[src/rtl/scnn_input_compressor.sv]
// rtl/scnn_input_compressor.sv - packs a dense activation tile into non-zero values, indices and a count
module scnn_input_compressor #(
    parameter int PARAM_DATA_W = 16,
    parameter int PARAM_IDX_W  = 8,
    parameter int PARAM_MAX_NZ = 16
) (
    input  logic                                       clk,
    input  logic                                       rst,
    input  logic                                       start,
    input  logic [PARAM_IDX_W-1:0]                     base_idx,
    input  logic                                       in_valid,
    input  logic [PARAM_DATA_W-1:0]                    in_data,
    input  logic                                       in_last,
    output logic                                       in_ready,
    output logic [PARAM_MAX_NZ-1:0][PARAM_DATA_W-1:0]  compressed_vals,
    output logic [PARAM_MAX_NZ-1:0][PARAM_IDX_W-1:0]   compressed_idx,
    output logic [PARAM_IDX_W-1:0]                     num_nz,
    output logic [PARAM_IDX_W-1:0]                     offset_idx,
    output logic                                       out_valid,
    input  logic                                       out_ack,
    output logic                                       overflow
);

    localparam int SLOT_W = (PARAM_MAX_NZ > 1) ? $clog2(PARAM_MAX_NZ) : 1;
    localparam logic [PARAM_IDX_W-1:0] MAX_NZ_L = PARAM_IDX_W'(PARAM_MAX_NZ);

    typedef enum logic [1:0] {IDLE, COLLECT, HOLD} state_t;

    state_t                 state;
    state_t                 state_next;
    logic [PARAM_IDX_W-1:0] pos;
    logic                   accept;
    logic                   nonzero;
    logic                   has_room;
    logic [SLOT_W-1:0]      wr_slot;

    assign accept   = in_valid & in_ready;
    assign nonzero  = (in_data != '0);
    assign has_room = (num_nz < MAX_NZ_L);
    assign wr_slot  = num_nz[SLOT_W-1:0];

    always_ff @(posedge clk) begin
        if (rst) begin
            state <= IDLE;
        end else begin
            state <= state_next;
        end
    end

    always_comb begin
        state_next = state;
        case (state)
            IDLE:    if (start) state_next = COLLECT;
            COLLECT: if (accept && in_last) state_next = HOLD;
            HOLD:    if (out_ack) state_next = IDLE;
            default: state_next = IDLE;
        endcase
    end

    always_comb begin
        in_ready  = (state == COLLECT);
        out_valid = (state == HOLD);
    end

    // Unused slots read as value 0 / index all-ones so the PE sees a zero product at an invalid coordinate.
    always_ff @(posedge clk) begin
        if (rst) begin
            compressed_vals <= '0;
            compressed_idx  <= '1;
            num_nz          <= '0;
            offset_idx      <= '0;
            overflow        <= 1'b0;
            pos             <= '0;
        end else begin
            case (state)
                IDLE: begin
                    if (start) begin
                        compressed_vals <= '0;
                        compressed_idx  <= '1;
                        num_nz          <= '0;
                        overflow        <= 1'b0;
                        pos             <= base_idx;
                        offset_idx      <= base_idx;
                    end
                end
                COLLECT: begin
                    if (accept) begin
                        pos <= pos + 1'b1;
                        if (nonzero) begin
                            if (has_room) begin
                                compressed_vals[wr_slot] <= in_data;
                                compressed_idx[wr_slot]  <= pos;
                                num_nz                   <= num_nz + 1'b1;
                            end else begin
                                overflow <= 1'b1;
                            end
                        end
                    end
                end
                default: ;
            endcase
        end
    end

endmodule

[config.mk]
export PLATFORM = asap7
export DESIGN_NAME = scnn_input_compressor
export DESIGN_NICKNAME = d
export VERILOG_FILES = /design/src/rtl/scnn_input_compressor.sv
export SDC_FILE = /design/constraint.sdc
export NUM_CORES = 1
export LEC_CHECK = 0
export ABC_AREA = 1
export BUFFER_PORTS_ARGS = -buffer_cell BUFx2_ASAP7_75t_R
export CORE_AREA = 2 2 25.4 25.6
export CORNER = BC
export CTS_CLUSTER_SIZE = 24
export DETAILED_ROUTE_END_ITERATION = 7
export DIE_AREA = 0 0 27.4 27.6
export PLACE_DENSITY = 0.78
export SKIP_LAST_GASP = 1
export SYNTH_ARGS = -nofsm -noshare
export SYNTH_HDL_FRONTEND = slang
export SYNTH_SLANG_ARGS = --single-unit
[constraint.sdc]
# times in ps, capacitances in fF
create_clock -name clk -period 310 [get_ports clk]
set_clock_uncertainty 10 [all_clocks]
set_input_delay 62 -clock clk [delete_from_list [all_inputs] [get_ports clk]]
set_output_delay 62 -clock clk [all_outputs]
set_load 1 [all_outputs]
## Yosys cells after proc, flatten, opt, wreduce, memory -nomap -nowiden

Cells that the tools add are included.

- Logic and storage cells: 95
- Input bits: 30
- Output and inout port bits: 403
- Bits in registers: 411

- Add/subtract/negate cells: 2
- Multiplexer cells: 33
- Equality and inequality tests: 9
- Magnitude comparators: 3
- Bitwise logic cells: 1
- Reductions and logical operators: 10

Operator list:

| kind | number |
|---|---|
| 256-bit two-way mux | 4 |
| 128-bit two-way mux | 4 |
| 256-bit case mux with 2 select lines | 1 |
| 256-bit bitwise mux | 1 |
| 128-bit case mux with 2 select lines | 1 |
| 128-bit bitwise mux | 1 |
| 16-bit demux with 4-bit select | 1 |
| 8-bit two-way mux | 7 |
| 8-bit demux with 4-bit select | 1 |
| 8-bit case mux with 2 select lines | 2 |
| 8-bit by 1-bit adder with 8-bit output (second input constant) | 2 |
| 16-bit two-way mux | 1 |
| 16-bit nonzero test | 1 |
| 2-bit by 1-bit != test with 1-bit output (second input constant) | 5 |
| 5-bit AND reduction | 2 |
| 8-bit by 5-bit < comparator with 1-bit output (second input constant) | 1 |
| 2-bit two-way mux | 3 |
| 2-bit case mux with 3 select lines | 1 |
| 3-bit AND reduction | 2 |
| 4-bit by 5-bit < comparator with 1-bit output (second input constant) | 1 |
| 4-bit by 1-bit >= comparator with 1-bit output (second input constant) | 1 |
| 1-bit two-way mux | 4 |
| 2-bit != test (second input constant) | 2 |
| 2-bit by 1-bit equality test with 1-bit output (second input constant) | 1 |
| 7 further kinds | 8 |

## Longest topological paths before layout

Gate-level depths: netlist (run 1).

- Word-level depth: 9
- Mapped depth: 11
- Gate-level depth less buffers: 8

## Worst setup path after synthesis (run 1)

No wires, ideal clock.

- Path type: input to register
- Start: input port start
- End: register compressed_idx[0] (netlist bit)
- Library setup time: 15.0 ps
- Cell stages on the path: 9
- Slack: 45.1 ps
- Path buffers: 2
- Arrival: 239.8 ps
- Data required time: 285.0 ps
- Cells stage by stage: AND3x1 -> AOI21x1 -> INVx3 -> OAI21x1 -> BUFx6f -> BUFx3 -> NOR3x1 -> NAND2x1 -> NAND2x1

- Word-level cells in the longest chain between the ends: 2

Ends and longest elaborated chain:

| what | line | RTL |
|---|---|---|
| from (decl) | 9 | `input logic start,` |
| 2-bit != test (no line) | n/a |  |
| 5-bit AND reduction (no line) | n/a |  |
| to (signal, indexed assignment) | 92 | `compressed_idx[wr_slot] <= pos;` |
| to (decl) | 16 | `output logic [PARAM_MAX_NZ-1:0][PARAM_IDX_W-1:0] compressed_idx,` |

No other way between the ends.
A chain may end at the register's enable or synchronous reset.

## Final worst setup path (run 1)

- Start: register state[1]
- End: register compressed_vals[185] (netlist bit)

- Word-level cells in the longest chain between the ends: 4
- Elaborated cells on any way between the ends: 10
- Those cells by class: eq/ne (5); mux (1); bitwise (1); reduce/logical (3)

Ends and longest elaborated chain:

| what | line | RTL |
|---|---|---|
| from (decl) | 29 | `state_t state;` |
| from (signal assigned) | 46 | `state <= state_next;` |
| 2-bit by 1-bit equality test with 1-bit output | 61, 75 |  |
| 1-bit bitwise AND | 37 | `assign accept = in_valid & in_ready;` |
| 2-bit by 1-bit != test with 1-bit output (no line) | n/a |  |
| 5-bit AND reduction (no line) | n/a |  |
| to (signal, indexed assignment) | 91 | `compressed_vals[wr_slot] <= in_data;` |
| to (decl) | 15 | `output logic [PARAM_MAX_NZ-1:0][PARAM_DATA_W-1:0] compressed_vals,` |

Parallel ways exist; a longest one is shown, timed or not.

==> flow_summary.toml, run 1 <==
[clock_tree]
clock_latency_ps = 72
clk_pin_slew_ps = 14
clock-root-buffer = "BUFx8"
clock_sinks = 411
cts_resized = 0
cts.path.max_buffers = 3
cts_buffers = 22
cts_max_level = 1
tritoncts = "built"

[setup_path]
cp_slowest_stage_delay_ps = 56
path_class = "reg2reg"
r2r_end = "compressed_vals[185]"
crit_buf_inv = 5
critPathRequiredTime_ps = 354
arrival_ps = 333
path_cells = "INVx2, NOR2x2, INVx1, BUFx3, NOR2x1, INVx1, NAND3x2, BUFx6f, NAND2x1, AOI21x1"
r2r_cells = 10
end_kind = "flop"
path_max_fanout = 19
critPathSlowestCell = "DFFHQNx1"
cpMostUsedCell = "INVx1"
critPathTopFamily = "buffers and inverters"
worstSetupStartpoint = "state[1]"
r2r_setup_slack_ps = 21
worstSetupStartpointType = "flop"
timing.rr.start = "state[1]"

[timing]
worst_pin_slew_ps = 136.3
maxSlewHeadroom = 0.5740
timing.final.crit_share = 0.9320
maxSlewViolCount = 0
finalCriticalPeriod_ps = 288.9
rsz0062_at_grt = "false"
setup_viol_count_final = 0
fmax_mhz = 3461
fin_tns_setup_ps = 0
hold_viol_final = 0
hold_ws_ps = 5.215
setup_ws_ps = 21.07

[logic_synthesis]
syn_inst = 2385
yosysWarningCount = 1
synth_nets = 2415
synth_seq_cells = 411
synth_cell_types = 29
ys.flop_type = "DFFHQNx1"
postSynthAreaPerCell_um2 = 0.1288
syn_area_um2 = 307.1
ys_seq_area_frac = 0.3903
async_flop_share = 0

[cells_and_area]
drive_above_1_share = 0.2296
n_antenna_cell = 0
num-nets-final = 2798
fin_area_um2 = 350.5
syn_to_final_growth_pct = 14.12
multi_input_area_um2 = 152.8
regArea_um2 = 119.8
nFillCells = 2832

[placed_design]
pre_cts_slack_ps = 23.05
dp_hpwl_mm = 6.108
portBuffers = 432
place_area_um2 = 340.2
gp_congestion = 0.5921

[detailed_routing]
drtAntennaViolNets = 0
wirelength_mm = 8.065
vias = 21550
detail_route.wl_per_cell_um = 2.729
via_per_inst = 7.294
drt_iter0_markers = 435
dr.pass1.iters = 4
route.detailed.drc = 0

[job]
maxCapViolCount = 0

[power_and_ir_drop]
seq_power_share = 0.447
leakage_uw = 0.2213
comb_power_share = 0.232
p_per_area_mw_per_mm2 = 13940
intPower_uw = 3338
sw_frac_of_total = 0.3166
vdd_drop_max_uv = 7117
p_sw_uw = 1547
p_clk_frac = 0.321

[run_status]
status = "complete, no violations"

[global_route]
grt_pass1_vias = 19630
grt_pass1_wl_mm = 11.90
grt_use_total = 0.1243
overflow = 0
grt_start_max_net_pins = 58

[worst_hold_path]
hold_depth = 3
worstHoldStart = "in_data[1]"
hp-class = "in2reg"
min_to = "compressed_vals[241]"

[floorplanning]
coreArea_um2 = 541.7
initial_core_util = 0.5669
dieArea_um2 = 756.2
ios = 433
rows = 86
fp.dieH_um = 27.60
dieWidth_um = 27.40
-- worst min-delay path, cell delays in order --
cell and delay, ps:
BUFx2 16, NAND3x1 13, OAI21x1 6
-- power by group through the flow --
stage | Combinational, uW | Sequential (uW) | Clock (uW)
6_report | 1130 | 2180 | 1570
5_1_grt | 1180 | 2180 | 1620
4_1_cts | 1130 | 2190 | 1570
3_5_place_dp | 1130 | 2250 | 0
3_3_place_gp | 1120 | 2250 | 0
2_1_floorplan | 875 | 2250 | 0
-- cells by family (layout without fill, tap and decap cells) --
group	after synthesis	in the layout	share of synthesized area
AOI/OAI and AO/OA	446	446	0.1677
buffers and inverters	629	1027	0.1121
DFF	411	411	0.3903
and+or+nand+nor	899	899	0.3299
-- synthesized netlist by cell type, types with 8 or more instances --
| cell | instances | share of area |
|---|---|---|
| NAND2x1 | 510 | 0.15 |
| INVx1 | 432 | 0.062 |
| DFFHQNx1 | 411 | 0.39 |
| AOI21x1 | 382 | 0.15 |
| NAND3x1 | 263 | 0.14 |
| BUFx2 | 126 | 0.030 |
| BUFx3 | 60 | 0.017 |
| AND3x1 | 43 | 0.012 |
| NOR2x1 | 40 | 0.011 |
| OAI21x1 | 23 | 0.0087 |
| OA21x2 | 21 | 0.0070 |
| NOR3x1 | 16 | 0.0084 |
| AO21x1 | 15 | 0.0043 |
| NAND3x2 | 10 | 0.0095 |
| AND2x2 | 8 | 0.0023 |
-- final cells by class --
type,count,area share
clock buffer,37,0.02679
sequential,411,0.3420
multi-input combinational,1345,0.4361
timing repair buffer,552,0.1257
tap,172,0.01431
clock inverter,2,0.0005408
inverter,436,0.05462
-- registers in the layout, indices dropped and copies added, names as in the netlist --
name and cells:
compressed_idx 128, compressed_vals 256, num_nz 8, offset_idx 8, overflow 1, pos 8, state 2
-- how the worst max path moves through the flow --
stage                           end  slack, ps  cells after the start
3_3_place_gp     compressed_idx[53]         27                      9
5_1_grt         compressed_vals[40]         13                     10
2_1_floorplan     compressed_idx[0]         45                      9
6_report       compressed_vals[185]         21                     10
3_5_place_dp     compressed_idx[35]         23                      9
4_1_cts                   out_valid         18                      3
-- per-stage QoR --
stage	total power [uW]	cells	util
floorplan	3124	2385	-
global placement	3373	2907	0.6281
detailed placement	3383	2907	0.6281
CTS	4890	2955	0.6470
global route	4986	2955	0.6470
finish	4885	2955	0.6470
-- layout by cell type, fill, tap and decap left out, drive strengths merged --
cell and n:
AND2 8, AND3 43, AND4 1, AO21 15, AO32 1, AOI21 382, AOI22 2, AOI221 2
BUF 589, DFFHQN 411, INV 438, NAND2 511, NAND3 273, NOR2 43, NOR3 16, OA21 21
OAI21 23, OR2 1, OR3 1, OR4 1, OR5 1
-- layer usage --
metal,vias up,wire [um],track usage,share of wire
M7,-,7,0.0009604,0.00087
M6,2,0,0,0
M5,2,318,0.02790,0.039
M4,284,1046,0.04540,0.13
M3,1477,3870,0.2537,0.48
M2,11700,2823,0.2764,0.35
M1,8090,-,-,-
-- repair_timing --
| action | 4_1_cts | 5_1_grt |
|---|---|---|
| hold buffers | 9 | 0 |
| setup buffers | 0 | 0 |
| endpoints found under the hold margin | 13 | 0 |
No activity file was read; power rests on OpenSTA's default activity.
==> run 2, diff against run 1 <==
--- a/config.mk
+++ b/config.mk
@@ -7,12 +7,12 @@
 export LEC_CHECK = 0
 export ABC_AREA = 1
 export BUFFER_PORTS_ARGS = -buffer_cell BUFx2_ASAP7_75t_R
-export CORE_AREA = 2 2 25.4 25.6
+export CORE_AREA = 2 2 31.8 32
 export CORNER = BC
 export CTS_CLUSTER_SIZE = 24
 export DETAILED_ROUTE_END_ITERATION = 7
-export DIE_AREA = 0 0 27.4 27.6
-export PLACE_DENSITY = 0.78
+export DIE_AREA = 0 0 33.8 34
+export PLACE_DENSITY = 0.53
 export SKIP_LAST_GASP = 1
 export SYNTH_ARGS = -nofsm -noshare
 export SYNTH_HDL_FRONTEND = slang
==> constraint.sdc (replaced) <==
# times in ps, capacitances in fF
create_clock -name clk -period 320 [get_ports clk]
set_clock_uncertainty 10 [all_clocks]
set_input_delay 64 -clock clk [delete_from_list [all_inputs] [get_ports clk]]
set_output_delay 64 -clock clk [all_outputs]
set_load 1 [all_outputs]
==> run 2 against run 1 <==
Maximum frequency fell by 1.0%; non-clock buffer count rose by 8; critical path depth fell by 1; final area rose by 1.5%; flip-flop and latch count did not move; register-to-register slack improved by 7 ps; core utilization fell by 24 points; cell count rose by 4.0%; largest power group unchanged; highest routed layer is now M5.
==> flow_summary.toml, run 2 (synthesis gave the netlist of run 1 again) <==
[clock_tree]
clock_sinks = 411
clock_latency_ps = 75
cts_buffers = 24
clock-root-buffer = "BUFx8"
cts_max_level = 1
tritoncts = "built"
clk_pin_slew_ps = 14
cts.path.max_buffers = 3

[timing]
hold_viol_final = 0
fmax_mhz = 3426
finalCriticalPeriod_ps = 291.9
rsz0062_at_grt = "false"
setup_viol_count_final = 0
timing.final.crit_share = 0.9123
fin_tns_setup_ps = 0
maxSlewHeadroom = 0.2750
setup_ws_ps = 28.08
worst_pin_slew_ps = 232.0
maxSlewViolCount = 0

[cells_and_area]
largest_registers = "compressed_vals (256), compressed_idx (128)"
finish.utilization = 0.4033
multi_input_area_um2 = 152.8
drive_above_1_share = 0.2332
num-nets-final = 2808
syn_to_final_growth_pct = 15.84
n_antenna_cell = 0
regArea_um2 = 119.8
regMostFlops = "compressed_vals"
final_cell_mix = "NAND2x1 (510), BUFx2 (450), INVx1 (432)"
largest_reg_flops = 256
nFillCells = 4429
stdcell_count = 3072
final_common_cell = "NAND2x1"

[detailed_routing]
via_per_inst = 7.059
vias = 21690
dr.pass1.iters = 4
route.detailed.drc = 0
detail_route.wl_per_cell_um = 3.020
drt_iter0_markers = 353
drtAntennaViolNets = 0
wirelength_mm = 9.276

[floorplanning]
dieWidth_um = 33.80
coreArea_um2 = 882.1
fp.dieH_um = 34
dieArea_mm2 = 0.001149
initial_core_util = 0.3481
rows = 110
ios = 433

[setup_path]
path_max_fanout = 28
critPathRequiredTime_ps = 376
end_kind = "flop"
path_class = "reg2reg"
worstSetupStartpointType = "flop"
arrival_ps = 348

[placed_design]
pre_cts_slack_ps = 20.26
dp_hpwl_mm = 6.984
gp_congestion = 0.5747
dp_cells = 3013
portBuffers = 432

[power_and_ir_drop]
comb_power_share = 0.230
seq_power_share = 0.435
p_sw_uw = 1572
leakage_uw = 0.2234
total_power_uw = 4866
intPower_uw = 3294
vdd_drop_max_uv = 5017
p_clk_frac = 0.336
sw_frac_of_total = 0.3231
p_per_area_mw_per_mm2 = 13680

[job]
maxCapViolCount = 0

[global_route]
overflow = 0
grt_start_max_net_pins = 66
grt_pass1_vias = 19400
grt_pass1_wl_mm = 13.15
grt_use_total = 0.09341

[worst_hold_path]
hp-class = "in2reg"

[run_status]
status = "complete, no violations"
[run 2: layout make-up]
type	count	area share
multi-input cells	1345	0.4296
flip-flops and latches	411	0.3369
repair buffers	560	0.1267
inverters	436	0.05381
clock buffers	37	0.02730
well taps	276	0.02262
clock inverters	7	0.003033
[run 2: power groups by stage]
stage | clock network (uW) | registers [uW] | logic (uW)
4_1_cts | 1650 | 2120 | 1130
6_report | 1630 | 2120 | 1120
5_1_grt | 1700 | 2120 | 1180
3_5_place_dp | 0 | 2180 | 1130
3_3_place_gp | 0 | 2180 | 1120
2_1_floorplan | 0 | 2180 | 848
[run 2: critical path, cell delays in order (launching register included)]
cell      delay (ps)
DFFHQNx1          52
NOR2x2            22
INVx1             18
BUFx3             42
NOR2x1            31
INVx1             15
NAND3x1           13
BUFx3             28
NAND2x1           19
AOI21x1           10
[run 2: final timing paths]
path | start | endpoint | slack [ps] | depth (start not counted)
worst max-delay path | state[0] | compressed_vals[54] | 28 | 9
worst min register to register | compressed_vals[250] | compressed_vals[250] | 25 | 1
worst max register to register | state[0] | compressed_vals[54] | 28 | 9
worst min-delay path | base_idx[2] | offset_idx[2] | 7 | 3
[run 2: metal layers]
layer	global-route usage	routed length, um	vias up
M1	-	-	8113
M2	0.2140	3721	12090
M3	0.1836	4278	1196
M4	0.03502	894	288
M5	0.02241	382	0
M6	0	0	0
M7	0	0	-
[run 2: what timing repair did]
item / in CTS / in global routing
hold buffers: 14 / 1
endpoints found under the setup margin: 0 / 0
endpoints found under the hold margin: 16 / 1
setup buffers: 0 / 0
gates resized for setup: 0 / 0
[run 2: per-stage QoR]
stage / area (um^2) / hold WS [ps]
global placement: 343.9 / 24.92
global route: 355.7 / 3.268
CTS: 355.7 / 0.5901
finish: 355.7 / 7.090
detailed placement: 343.9 / 25.17
floorplan: 307.1 / 24.09
